==> src/rtl/syn_lb_fabric_pkg.sv <==
// Shared types and constants for the local-bus fabric.
package syn_lb_fabric_pkg;

    // Transaction FSM states
    typedef enum logic [1:0] {
        IDLE = 2'd0,
        WAIT = 2'd1,
        RESP = 2'd2
    } state_e;

    // Why the last response was flagged as an error (kept for debug visibility)
    typedef enum logic [1:0] {
        ERR_NONE    = 2'd0,
        ERR_DECODE  = 2'd1,
        ERR_TIMEOUT = 2'd2,
        ERR_ILLEGAL = 2'd3
    } err_cause_e;

    // Read data returned on any error response
    localparam logic [31:0] ERR_RD_DATA_DEF = 32'hDEADBEEF;

    // Width of the WAIT-state timeout counter
    localparam int CNT_W = 16;

endpackage

==> src/rtl/syn_lb_addr_dec.sv <==
// Slave-select decode: extracts the select field from the top address bits,
// range-checks it against the number of attached slaves and builds a one-hot.
module syn_lb_addr_dec #(
    parameter  int NUM_SLAVES = 4,
    parameter  int LB_ADDR_W  = 12,
    localparam int SEL_W      = $clog2(NUM_SLAVES),
    localparam int LOC_W      = LB_ADDR_W - SEL_W
) (
    input  logic [LB_ADDR_W-1:0]  addr_i,
    output logic                  in_range_o,
    output logic [NUM_SLAVES-1:0] onehot_o,
    output logic [LOC_W-1:0]      loc_addr_o
);
    import syn_lb_fabric_pkg::*;

    localparam logic [SEL_W:0] NUM_S = (SEL_W + 1)'(NUM_SLAVES);

    logic [SEL_W-1:0] sel;

    assign sel        = addr_i[LB_ADDR_W-1 -: SEL_W];
    assign loc_addr_o = addr_i[LOC_W-1:0];
    assign in_range_o = ({1'b0, sel} < NUM_S);

    // One-hot of the selected slave; all zero when the select is out of range
    always_comb begin
        onehot_o = '0;
        for (int i = 0; i < NUM_SLAVES; i++) begin
            if (in_range_o && (sel == SEL_W'(i))) begin
                onehot_o[i] = 1'b1;
            end
        end
    end

endmodule

==> src/rtl/syn_lb_fabric.sv <==
// Local-bus interconnect: one master, NUM_SLAVES slaves. Registers each request,
// strobes a single slave, waits for its ack (bounded by a timeout) and returns
// one registered response carrying an error qualifier.
module syn_lb_fabric
    import syn_lb_fabric_pkg::*;
#(
    parameter  int                   NUM_SLAVES     = 4,
    parameter  int                   LB_ADDR_W      = 12,
    parameter  int                   LB_DATA_W      = 32,
    parameter  int                   TIMEOUT_CYCLES = 64,
    parameter  logic [LB_DATA_W-1:0] ERR_RD_DATA    = LB_DATA_W'(ERR_RD_DATA_DEF),
    localparam int                   SEL_W          = $clog2(NUM_SLAVES),
    localparam int                   LOC_W          = LB_ADDR_W - SEL_W
) (
    input  logic                             clk_ir,
    input  logic                             rst_il,
    input  logic                             lbm_wr_en,
    input  logic                             lbm_rd_en,
    input  logic [LB_ADDR_W-1:0]             lbm_addr,
    input  logic [LB_DATA_W-1:0]             lbm_wr_data,
    output logic                             lbm_busy,
    output logic                             lbm_wr_valid,
    output logic                             lbm_rd_valid,
    output logic [LB_DATA_W-1:0]             lbm_rd_data,
    output logic                             lbm_err,
    output logic                             lbm_drop,
    output logic [NUM_SLAVES-1:0]            slv_wr_en,
    output logic [NUM_SLAVES-1:0]            slv_rd_en,
    output logic [LOC_W-1:0]                 slv_addr,
    output logic [LB_DATA_W-1:0]             slv_wr_data,
    input  logic [NUM_SLAVES-1:0]            slv_wr_valid,
    input  logic [NUM_SLAVES-1:0]            slv_rd_valid,
    input  logic [NUM_SLAVES*LB_DATA_W-1:0]  slv_rd_data
);

    localparam logic [CNT_W-1:0] TO_LAST = CNT_W'(TIMEOUT_CYCLES - 1);

    state_e                  state_q,       state_d;
    err_cause_e              cause_q,       cause_d;
    logic [CNT_W-1:0]        cnt_q,         cnt_d;
    logic                    dir_rd_q,      dir_rd_d;
    logic [NUM_SLAVES-1:0]   oh_q,          oh_d;
    logic [NUM_SLAVES-1:0]   slv_wr_en_q,   slv_wr_en_d;
    logic [NUM_SLAVES-1:0]   slv_rd_en_q,   slv_rd_en_d;
    logic [LOC_W-1:0]        slv_addr_q,    slv_addr_d;
    logic [LB_DATA_W-1:0]    slv_wr_data_q, slv_wr_data_d;
    logic                    wr_valid_q,    wr_valid_d;
    logic                    rd_valid_q,    rd_valid_d;
    logic [LB_DATA_W-1:0]    rd_data_q,     rd_data_d;
    logic                    drop_q,        drop_d;

    logic                    dec_in_range;
    logic [NUM_SLAVES-1:0]   dec_onehot;
    logic [LOC_W-1:0]        dec_loc_addr;
    logic                    ack;
    logic [LB_DATA_W-1:0]    rd_sel;

    syn_lb_addr_dec #(
        .NUM_SLAVES (NUM_SLAVES),
        .LB_ADDR_W  (LB_ADDR_W)
    ) u_addr_dec (
        .addr_i     (lbm_addr),
        .in_range_o (dec_in_range),
        .onehot_o   (dec_onehot),
        .loc_addr_o (dec_loc_addr)
    );

    // Ack and read data of the latched slave only; foreign or wrong-direction acks are masked
    always_comb begin
        rd_sel = '0;
        for (int i = 0; i < NUM_SLAVES; i++) begin
            if (oh_q[i]) begin
                rd_sel = rd_sel | slv_rd_data[i*LB_DATA_W +: LB_DATA_W];
            end
        end
        ack = dir_rd_q ? |(slv_rd_valid & oh_q) : |(slv_wr_valid & oh_q);
    end

    // Transaction FSM: next state, strobes and response contents
    always_comb begin
        state_d       = state_q;
        cause_d       = cause_q;
        cnt_d         = cnt_q;
        dir_rd_d      = dir_rd_q;
        oh_d          = oh_q;
        slv_wr_en_d   = '0;
        slv_rd_en_d   = '0;
        slv_addr_d    = slv_addr_q;
        slv_wr_data_d = slv_wr_data_q;
        wr_valid_d    = 1'b0;
        rd_valid_d    = 1'b0;
        rd_data_d     = rd_data_q;
        drop_d        = (state_q != IDLE) && (lbm_wr_en || lbm_rd_en);

        case (state_q)
            IDLE: begin
                if (lbm_wr_en && lbm_rd_en) begin
                    // Ambiguous direction: answer both sides with an error, touch no slave
                    state_d    = RESP;
                    cause_d    = ERR_ILLEGAL;
                    wr_valid_d = 1'b1;
                    rd_valid_d = 1'b1;
                    rd_data_d  = ERR_RD_DATA;
                end else if (lbm_wr_en || lbm_rd_en) begin
                    dir_rd_d      = lbm_rd_en;
                    oh_d          = dec_onehot;
                    slv_addr_d    = dec_loc_addr;
                    slv_wr_data_d = lbm_wr_data;
                    if (!dec_in_range) begin
                        state_d    = RESP;
                        cause_d    = ERR_DECODE;
                        wr_valid_d = lbm_wr_en;
                        rd_valid_d = lbm_rd_en;
                        if (lbm_rd_en) begin
                            rd_data_d = ERR_RD_DATA;
                        end
                    end else begin
                        slv_wr_en_d = lbm_wr_en ? dec_onehot : '0;
                        slv_rd_en_d = lbm_rd_en ? dec_onehot : '0;
                        cnt_d       = '0;
                        state_d     = WAIT;
                    end
                end
            end

            WAIT: begin
                cnt_d = cnt_q + 1'b1;
                // Ack is checked first so it wins over a coincident timeout
                if (ack) begin
                    state_d    = RESP;
                    cause_d    = ERR_NONE;
                    wr_valid_d = !dir_rd_q;
                    rd_valid_d = dir_rd_q;
                    if (dir_rd_q) begin
                        rd_data_d = rd_sel;
                    end
                end else if (cnt_q == TO_LAST) begin
                    state_d    = RESP;
                    cause_d    = ERR_TIMEOUT;
                    wr_valid_d = !dir_rd_q;
                    rd_valid_d = dir_rd_q;
                    if (dir_rd_q) begin
                        rd_data_d = ERR_RD_DATA;
                    end
                end
            end

            RESP: begin
                state_d = IDLE;
            end

            default: begin
                state_d = IDLE;
            end
        endcase
    end

    // State and output registers; reset abandons any transaction silently
    always_ff @(posedge clk_ir) begin
        if (rst_il) begin
            state_q       <= IDLE;
            cause_q       <= ERR_NONE;
            cnt_q         <= '0;
            dir_rd_q      <= 1'b0;
            oh_q          <= '0;
            slv_wr_en_q   <= '0;
            slv_rd_en_q   <= '0;
            slv_addr_q    <= '0;
            slv_wr_data_q <= '0;
            wr_valid_q    <= 1'b0;
            rd_valid_q    <= 1'b0;
            rd_data_q     <= '0;
            drop_q        <= 1'b0;
        end else begin
            state_q       <= state_d;
            cause_q       <= cause_d;
            cnt_q         <= cnt_d;
            dir_rd_q      <= dir_rd_d;
            oh_q          <= oh_d;
            slv_wr_en_q   <= slv_wr_en_d;
            slv_rd_en_q   <= slv_rd_en_d;
            slv_addr_q    <= slv_addr_d;
            slv_wr_data_q <= slv_wr_data_d;
            wr_valid_q    <= wr_valid_d;
            rd_valid_q    <= rd_valid_d;
            rd_data_q     <= rd_data_d;
            drop_q        <= drop_d;
        end
    end

    assign lbm_busy     = (state_q != IDLE);
    assign lbm_wr_valid = wr_valid_q;
    assign lbm_rd_valid = rd_valid_q;
    assign lbm_rd_data  = rd_data_q;
    assign lbm_err      = (cause_q != ERR_NONE);
    assign lbm_drop     = drop_q;
    assign slv_wr_en    = slv_wr_en_q;
    assign slv_rd_en    = slv_rd_en_q;
    assign slv_addr     = slv_addr_q;
    assign slv_wr_data  = slv_wr_data_q;

endmodule

==> config.mk <==
export PLATFORM = asap7
export DESIGN_NAME = syn_lb_fabric
export DESIGN_NICKNAME = d
export VERILOG_FILES = /design/src/rtl/syn_lb_fabric_pkg.sv /design/src/rtl/syn_lb_addr_dec.sv /design/src/rtl/syn_lb_fabric.sv
export SDC_FILE = /design/constraint.sdc
export NUM_CORES = 1
export LEC_CHECK = 0
export BUFFER_PORTS_ARGS = -buffer_cell BUFx4_ASAP7_75t_R
export CORE_MARGIN = 1.5
export CORE_UTILIZATION = 45
export CORNER = WC
export DETAILED_ROUTE_END_ITERATION = 10
export PLACE_DENSITY_LB_ADDON = 0.12
export SYNTH_ARGS = -nofsm -noshare
export SYNTH_HDL_FRONTEND = slang
export SYNTH_HIERARCHICAL = 1
export SYNTH_MINIMUM_KEEP_SIZE = 0
export SYNTH_SLANG_ARGS = --single-unit
==> constraint.sdc <==
# times in ps, capacitances in fF
create_clock -name clk_ir -period 1235 [get_ports clk_ir]
set_input_delay 370.5 -clock clk_ir [delete_from_list [all_inputs] [get_ports clk_ir]]
set_output_delay 370.5 -clock clk_ir [all_outputs]
set_load 2 [all_outputs]
==> metrics.yaml, run 1 <==
logic_synthesis:
  syn_inst: 692
  ys_ff_latch: 110
  syn-cell-area_um2: 86.4
  synth_flop_cell: "DFFHQNx1"
  syn_nets: 876
  ys_types: 32
  async_flop_share: 0
  yosysWarnings: 33
  seq_area_frac_synth: 0.371
  synth.avg_cell_area_um2: 0.125
clocking:
  root_buffer: "BUFx4"
  clkSinkCount: 110
  cts_buffers: 9
  clk_latency_ps: 100
  postCtsHoldBufs: 0
  htreeDepth: 3
  cts_tree: "built"
  post_cts_resized: 0
  post-cts-setup-buffers: 0
  clock_path_buffers: 2
  clk_pin_slew_ps: 46
layout:
  synthToLayoutAreaGrowth_pct: 29.2
  layout.nets: 1054
  utilization: 0.598
  layout-drive-gt1-share: 0.454
  n_antenna_cell: 0
die:
  fp.dieW_um: 16.9
  die-area_um2: 284
  rows: 50
  io_pins: 271
  core_um2: 187
  die_y_um: 16.9
  start_util: 0.463
grt:
  gr-total-overflow: 0
  grt_pass1_wl_um: 3750
  grt_use_total: 0.103
  grt_max_degree: 48
  grt_pass1_vias: 6916
critical_path:
  critPathSlowestCell: "DFFHQNx1"
  worstSetupPathType: "register to primary output"
  cp.arrival_ps: 365
  worstPathMaxFanout: 11
  setup.worst_path.start_class: "register"
  cp_data_required_time_ps: 865
  path_delay_family: "flip-flops"
  cpPeakStageDelay_ps: 134
  cp-end-kind: "primary output"
  path_cells: "AND2x2 > INVx1 > BUFx4"
  cp_num_buf_inv: 2
job:
  drv_cap: 0
routing:
  wl_m3_um: 1070
  m4_length_um: 325
  dr.pass1.iters: 4
  wirelength_um: 2450
  drt-m2-wl_um: 845
  drtAntennaViolNets: 0
  via_count: 7190
  drc: 0
  vias_per_cell: 7.37
  drt_iter0_markers: 186
  avgRoutedWirePerCell_um: 2.51
place:
  port_buffers: 270
  gp_congestion: 0.585
  hpwl_um: 1930
sta:
  fin_crit_sh: 0.596
  finalCriticalPeriod_ps: 736
  maxSlewHeadroom: 0.174
  final-max-slew-violation-count: 0
  hold_viol: 0
  finalSetupTns_ps: 0
  fmax_ghz: 1.36
  skew_ps: 8.04
  worstMarginPinSlew_ps: 264
  rsz0062_at_grt: "false"
  setup_violations: 0
power:
  powerDensity_nw_per_um2: 2050
  cellLeakagePower_uw: 1.48
  vdd_drop_max_uv: 677
hold_path:
  hp-class: "register to register"
outcome:
  status: "finished, final reports clean"
worst reg2reg max path, delay by kind of cell, from the launching register on:
family / cells / stage delay, ps
simple gates: 5 / 429
flops: 1 / 117
compound gates: 1 / 35
flip-flops by register name, indices dropped and copies added (netlist names):
name,flops
lbm_drop,1
slv_rd_en,4
cnt_q,16
slv_wr_en,4
cause_q,2
lbm_wr_valid,1
state_q,2
slv_addr,10
lbm_rd_valid,1
oh_q,4
slv_wr_data,32
dir_rd_q,1
lbm_rd_data,32
cell families after synthesis:
logic type / after synthesis / synth area share
compound gates: 228 / 0.328
buf+inv: 219 / 0.151
simple gates: 133 / 0.147
flops: 110 / 0.371
xor+xnor: 1 / 0.00186
other cells: 1 / 0.000506
per-layer routing:
metal / vias up / part of all wire / GRT usage
M7: - / 0 / 0
M6: 0 / 0 / 0
M5: 0 / 0.083 / 0.0506
M4: 190 / 0.13 / 0.0584
M3: 564 / 0.44 / 0.188
M2: 3716 / 0.35 / 0.212
M1: 2720 / - / -
area by class of cell:
| class | count | area, um^2 |
|---|---|---|
| Inverter | 108 | 4.81 |
| Tap cell | 100 | 2.92 |
| Multi-Input combinational cell | 362 | 41.2 |
| Fill cell | 997 | 75.0 |
| Clock buffer | 13 | 2.07 |
| Tie cell | 1 | 0.0437 |
| Sequential cell | 110 | 32.1 |
| Clock inverter | 3 | 0.335 |
| Timing Repair Buffer | 278 | 28.1 |
worst paths after layout:
| kind | cells after the start | start | slack, ps | end |
|---|---|---|---|---|
| max | 3 | state_q[1] | 499 | lbm_busy |
| min | 1 | cause_q[1] | 83 | cause_q[1] |
| max reg2reg | 6 | cnt_q[0] | 634 | lbm_rd_data[4] |
| min reg2reg | 1 | cause_q[1] | 83 | cause_q[1] |
synth_stat cells, types with 17 or more instances:
library cell / number / area (um^2)
DFFHQNx1: 110 / 32.1
BUFx2: 107 / 7.80
INVx1: 107 / 4.68
OA211x2: 52 / 6.07
AO21x1: 49 / 4.29
AOI22x1: 48 / 7.00
AND4x1: 28 / 2.86
AOI211x1: 26 / 4.55
AND2x2: 22 / 1.92
OR3x1: 21 / 1.84
AND3x1: 18 / 1.57
OA21x2: 17 / 1.74
where the power goes:
group	switching, uW	internal, uW	leakage, uW	total, uW
logic	34.3	39.7	1.13	75.1
clock network	28.3	27.7	0.0459	56.1
registers	3.55	93.6	0.299	97.4
total	66.1	161	1.48	229
through the flow:
step,instances,cell area [um^2],worst slack (ps),power (uW),hold WS [ps]
2_1_floorplan,692,86.4,531,152,79.1
3_3_place_gp,959,109,443,175,81.6
3_5_place_dp,959,109,432,176,83.1
4_1_cts,975,112,498,230,82.6
5_1_grt,975,112,481,236,85.7
6_report,975,112,499,229,82.6
placed cells by master, fill, tap and decap left out, types with 6 or more instances in the layout:
| master | Yosys | routed |
|---|---|---|
| OR3x1 | 21 | 21 |
| BUFx2 | 107 | 9 |
| AND4x1 | 28 | 28 |
| AO22x1 | 11 | 11 |
| AND2x2 | 22 | 22 |
| AOI22x1 | 48 | 48 |
| AO21x1 | 49 | 49 |
| INVx1 | 107 | 102 |
| NAND2x1 | 14 | 14 |
| AOI21x1 | 12 | 12 |
| INVx2 | 1 | 6 |
| NOR2x1 | 14 | 14 |
| BUFx4 | 0 | 279 |
| DFFHQNx1 | 110 | 110 |
| AO221x1 | 10 | 10 |
| AND3x1 | 18 | 18 |
| AOI211x1 | 26 | 26 |
| OA211x2 | 52 | 52 |
| OA21x2 | 17 | 17 |
No activity file was read; power rests on OpenSTA's default activity.
==> run 2, diff against run 1 <==
==> constraint.sdc (replaced) <==
# times in ps, capacitances in fF
create_clock -name clk_ir -period 660 [get_ports clk_ir]
set_input_delay 198 -clock clk_ir [delete_from_list [all_inputs] [get_ports clk_ir]]
set_output_delay 198 -clock clk_ir [all_outputs]
set_load 2 [all_outputs]
==> metrics.yaml, run 2 (synthesis gave the netlist of run 1 again) <==
place:
  dpl_cell_area_um2: 110  # +0.36%
  hpwl_um: 1970  # +1.9%
  gp_congestion: 0.583  # -0.22%
  port_buffers: 270  # unchanged
clocking:
  clk_latency_ps: 99  # about the same
  clock_path_buffers: 2  # unchanged
  clk_pin_slew_ps: 43  # -2 ps
  post_cts_resized: 0  # unchanged
  post-cts-setup-buffers: 0  # unchanged
  cts_buffers: 9  # unchanged
  root_buffer: "BUFx4"
  htreeDepth: 3  # unchanged
  clkSinkCount: 110  # unchanged
  cts_tree: "built"
  postCtsHoldBufs: 0  # unchanged
critical_path:
  cpPeakStageDelay_ps: 138  # +4 ps
  setup.worst_path.start_class: "register"
  worstSetupPathType: "register to primary output"
  critPathSlowestCell: "DFFHQNx1"
  cp_data_required_time_ps: 462  # -403 ps
  worstPathMaxFanout: 27  # +16
  r2r_cells: 6  # unchanged
  path_cells: "AND2x4 > INVx1 > BUFx4"
  cp.arrival_ps: 399  # +34 ps
  cp-end-kind: "primary output"
  r2r-end: "lbm_rd_data[29]"
  reg2reg_slack_ps: 74  # -559 ps
  r2r_start: "cnt_q[0]"
routing:
  avgRoutedWirePerCell_um: 2.56  # +1.9%
  drtAntennaViolNets: 0  # unchanged
  wirelength_um: 2500  # +2.3%
  vias_per_cell: 7.25  # -1.7%
  via_count: 7098  # -1.3%
  dr.pass1.iters: 4  # unchanged
  drc: 0  # unchanged
  drt_iter0_markers: 158  # -15%
sta:
  finalSetupTns_ps: 0  # unchanged
  fmax_ghz: 1.68
  fin_crit_sh: 0.904
  finalCriticalPeriod_ps: 597
  fin_hold_ws_ps: 82.3  # -0.315 ps
  hold_viol: 0  # unchanged
  rsz0062_at_grt: "false"
  final-max-slew-violation-count: 0  # unchanged
  skew_ps: 7.65  # -0.387 ps
  setup_violations: 0  # unchanged
  maxSlewHeadroom: 0.345  # +0.171
  worstMarginPinSlew_ps: 210  # -54.6 ps
layout:
  layout.nets: 1058  # +0.38%
  n_antenna_cell: 0  # unchanged
  final_common_cell: "BUFx4"
  final-seq-area_um2: 32.1  # unchanged
  fin_area_um2: 111  # -0.17%
  synthToLayoutAreaGrowth_pct: 29.0
  fillCellCount: 1004  # +0.70%
  utilization: 0.597  # -0.00102
  mostFrequentLayoutCells: "BUFx4 (279), DFFHQNx1 (110), INVx1 (102)"
  layout-drive-gt1-share: 0.456  # +0.00249
  multi_input_area_um2: 41.3  # +0.14%
grt:
  grt_use_total: 0.104  # +0.000657
  grt_pass1_wl_um: 3750  # about the same
  grt_pass1_vias: 6875  # -0.59%
  gr-total-overflow: 0  # unchanged
  grt_max_degree: 35  # -27%
hold_path:
  hp-start: "cause_q[1]"
  worst_hold_path.endpoint: "cause_q[1]"
  hold_depth: 1  # unchanged
  hp-class: "register to register"
die:
  die-area_um2: 284  # unchanged
  core_um2: 187  # unchanged
  fp.dieW_um: 16.9  # unchanged
  die_y_um: 16.9  # unchanged
  start_util: 0.463  # unchanged
  io_pins: 271  # unchanged
  rows: 50  # unchanged
job:
  drv_cap: 0  # unchanged
power:
  power_uw: 407  # +78%
  vdd_drop_max_uv: 1440  # +110%
  powerDensity_nw_per_um2: 3660  # +79%
  cellLeakagePower_uw: 1.47  # -0.46%
outcome:
  status: "finished, final reports clean"
==> run 2: cell types whose count changed in the layout (fill, tap and decap cells not counted), sizes merged <==
cell  previous run  this run
BUF            291       297
INV            111       109
==> run 2: where the power goes <==
group | leakage [uW] | switching [uW] | total [uW] | internal [uW]
sequential | 0.299 | 6.80 | 182 | 175
combinational | 1.14 | 65.4 | 141 | 74.7
clock | 0.0293 | 49.1 | 83.9 | 34.8
==> run 2: area by class of cell <==
class                   instances  area share
clock inverters                 1    0.000916
clock buffers                  15      0.0149
repair buffers                282       0.256
tie cells                       1    0.000393
multi-input cells             362       0.370
flip-flops and latches        110       0.288
inverters                     108      0.0432
well taps                     100      0.0262
==> run 2: per-stage QoR <==
stage	setup slack [ps]	instances
after floorplan	129	692
after global placement	86.4	963
after detailed placement	84.6	963
after CTS	14.4	979
after global routing	45.4	979
final	63.3	979
==> run 2: metal layers <==
metal  vias to the layer above  wire, um  track usage
M5                           0       216       0.0516
M3                         575      1090        0.189
M4                         186       335       0.0612
M6                           0         0            0
M2                        3609       866        0.211
M1                        2728         -            -
M7                           -         0            0
==> run 2: worst max path at each step <==
| stage | start | endpoint | slack (ps) |
|---|---|---|---|
| 2_1_floorplan | slv_rd_valid[3] | cause_q[1] | 129 |
| 3_3_place_gp | slv_rd_valid[1] | cause_q[1] | 86 |
| 3_5_place_dp | slv_rd_valid[1] | cause_q[0] | 85 |
| 4_1_cts | state_q[1] | lbm_busy | 14 |
| 5_1_grt | state_q[1] | lbm_busy | 45 |
| 6_report | state_q[1] | lbm_busy | 63 |
==> run 2: critical path: cells and delay by family (launching register included) <==
| family | cells | cell delay (ps) |
|---|---|---|
| simple gates | 1 | 76 |
| buf+inv | 2 | 86 |
| flops | 1 | 138 |
==> run 3, diff against run 2 <==
--- a/config.mk
+++ b/config.mk
@@ -5,10 +5,12 @@
 export SDC_FILE = /design/constraint.sdc
 export NUM_CORES = 1
 export LEC_CHECK = 0
+export ABC_AREA = 1
 export BUFFER_PORTS_ARGS = -buffer_cell BUFx4_ASAP7_75t_R
 export CORE_MARGIN = 1.5
 export CORE_UTILIZATION = 45
 export CORNER = WC
+export CTS_CLUSTER_SIZE = 12
 export DETAILED_ROUTE_END_ITERATION = 10
 export PLACE_DENSITY_LB_ADDON = 0.12
 export SYNTH_ARGS = -nofsm -noshare
==> metrics.yaml, run 3 <==
outcome:
  status: "finished, final reports clean"
logic_synthesis:
  syn_nets: 943  # +7.6%
  synth_area_leaders: "DFFHQNx1 (34%), OA21x2 (10%), AOI211x1 (6.2%), INVx1 (5.6%), OAI21x1 (5.1%)"
  synth_common_cells: "INVx1 (121), DFFHQNx1 (110), OA21x2 (93), NAND2x1 (55), BUFx2 (48)"
  yosysMostFrequentCell: "INVx1"
  ys_ff_latch: 110  # unchanged
  yosysWarnings: 33  # unchanged
  syn_inst: 759  # +9.7%
  yosys.area.top_type: "DFFHQNx1"
  seq_area_frac_synth: 0.336  # -0.0348
  synth_flop_cell: "DFFHQNx1"
  async_flop_share: 0  # unchanged
  synth_top_area_frac: 0.336  # -0.0348
  syn-cell-area_um2: 95.3  # +10%
  ys_types: 30  # -6.3%
  synth.avg_cell_area_um2: 0.126  # +0.61%
routing:
  avgRoutedWirePerCell_um: 2.13  # -17%
  drtAntennaViolNets: 0  # unchanged
  m4_length_um: 299  # -11%
  wirelength_um: 2360  # -5.8%
  dr.pass1.iters: 4  # unchanged
  drt_iter0_markers: 75  # -53%
  vias_per_cell: 6.44  # -11%
  drt-m2-wl_um: 902  # +4.2%
  drc: 0  # unchanged
  wl_m3_um: 997  # -8.1%
  via_count: 7123  # +0.35%
clocking:
  clk_pin_slew_ps: 49  # +6 ps
  cts_buffers: 9  # unchanged
  clock_path_buffers: 2  # unchanged
  post-cts-setup-buffers: 0  # unchanged
  root_buffer: "BUFx4"
  htreeDepth: 3  # unchanged
  clkSinkCount: 110  # unchanged
  post_cts_resized: 0  # unchanged
  cts_tree: "built"
  clk_latency_ps: 100  # about the same
  postCtsHoldBufs: 0  # unchanged
grt:
  grt.busiest_layer: "M2"
  gr-total-overflow: 0  # unchanged
  grt_pass1_vias: 6964  # +1.3%
  grtUsagem2: 0.208  # -0.00306
  grt_pass1_wl_um: 3640  # -2.8%
  grt_max_degree: 66  # +89%
  m3_usage: 0.166  # -0.0226
  grt_use_total: 0.0920  # -0.0120
  grt_util_m4: 0.0408  # -0.0205
place:
  gp_congestion: 0.537  # -8.0%
  hpwl_um: 1850  # -6.2%
  port_buffers: 270  # unchanged
layout:
  layout.nets: 1179  # +11%
  mostFrequentLayoutCells: "BUFx4 (279), INVx1 (119), DFFHQNx1 (110)"
  n_antenna_cell: 0  # unchanged
  synthToLayoutAreaGrowth_pct: 30.5
  fillCellCount: 1151  # +15%
  final_common_cell: "BUFx4"
  layout-drive-gt1-share: 0.500  # +0.0438
critical_path:
  worstPathMaxFanout: 4  # -85%
  cp.arrival_ps: 315  # -84 ps
  cp_data_required_time_ps: 462  # about the same
  worstSetupPathType: "register to primary output"
  cp-end-kind: "primary output"
  setup.worst_path.start_class: "register"
sta:
  worstMarginPinSlew_ps: 205  # -4.86 ps
  setup_violations: 0  # unchanged
  fin_crit_sh: 0.777  # -0.127
  finalCriticalPeriod_ps: 513  # -83.6 ps
  fmax_ghz: 1.95  # +16%
  skew_ps: 7.96  # +0.313 ps
  hold_viol: 0  # unchanged
  final-max-slew-violation-count: 0  # unchanged
  maxSlewHeadroom: 0.360  # +0.0152
  finalSetupTns_ps: 0  # unchanged
  fin_hold_ws_ps: 99.9  # +17.6 ps
  rsz0062_at_grt: "false"
die:
  fp.dieW_um: 17.6  # +4.1%
  die-area_um2: 308  # +8.5%
  rows: 53  # +6.0%
  start_util: 0.459  # -0.00431
  io_pins: 271  # unchanged
  core_um2: 208  # +11%
  die_y_um: 17.6  # +4.1%
power:
  vdd_drop_max_uv: 1360  # -6.0%
  cellLeakagePower_uw: 1.63  # +10%
  powerDensity_nw_per_um2: 3540  # -3.1%
job:
  drv_cap: 0  # unchanged
hold_path:
  hp-class: "register to register"
## run 3: changes by cell type in the layout (fill, tap and decap cells not counted), sizes merged, moves of 15 or more
cell	before	now
INV	109	132
AOI22	48	5
OR3	21	2
AO21	49	34
OA21	17	93
AND4	28	0
AND2	23	55
NOR2	14	71
OA211	52	3
AO22	11	33
OAI21	2	42
NAND2	14	59
## run 3: cells by family (layout without fill, tap and decap cells)
logic type / count (synthesis) / after routing / synth area share
AO/OA/AOI/OAI: 255 / 255 / 0.316
other: 1 / 1 / 0.000459
buffers and inverters: 189 / 430 / 0.119
flip-flops: 110 / 110 / 0.336
AND/OR/NAND/NOR: 204 / 204 / 0.227
## run 3: worst paths after layout
path	from	endpoint	slack [ps]	cells past startpoint
setup / recovery	state_q[1]	lbm_busy	147	2
hold / removal	cnt_q[3]	cnt_q[3]	100	1
setup reg to reg	cnt_q[0]	lbm_rd_data[5]	156	9
hold reg to reg	cnt_q[3]	cnt_q[3]	100	1
## run 3: power breakdown
part	switching (uW)	leakage [uW]	internal, uW
logic	76.7	1.29	88.2
registers	7.05	0.301	176
clock network	55.4	0.0341	36.0
total	139	1.63	300
## run 3: final cells by class
| class | instances | area, um^2 | share of cell area |
|---|---|---|---|
| tie cells | 1 | 0.0437 | 0.000352 |
| flip-flops and latches | 110 | 32.1 | 0.258 |
| clock buffers | 10 | 1.36 | 0.0109 |
| repair buffers | 285 | 29.0 | 0.233 |
| clock inverters | 6 | 1.21 | 0.00973 |
| inverters | 129 | 5.82 | 0.0468 |
| well taps | 106 | 3.09 | 0.0249 |
| multi-input cells | 459 | 51.8 | 0.417 |
## run 3: stage by stage
stage	std cells	power (uW)	cell area, um^2	worst slack (ps)	util
after global placement	1090	357	122	106	0.586
after floorplan	759	305	95.3	186	-
after CTS	1106	445	124	142	0.598
final	1106	441	124	147	0.598
after detailed placement	1090	357	122	101	0.586
after global routing	1106	457	124	130	0.598
## run 3: routing by layer
layer | up-vias | share of wire
M7 | - | 0
M3 | 398 | 0.42
M1 | 2914 | -
M2 | 3657 | 0.38
M4 | 152 | 0.13
M6 | 0 | 0.0013
M5 | 2 | 0.066
## run 3: worst max-delay path: stages (launching register included)
cell and delay (ps):
DFFHQNx1 121, NAND2x2 46, BUFx4 49
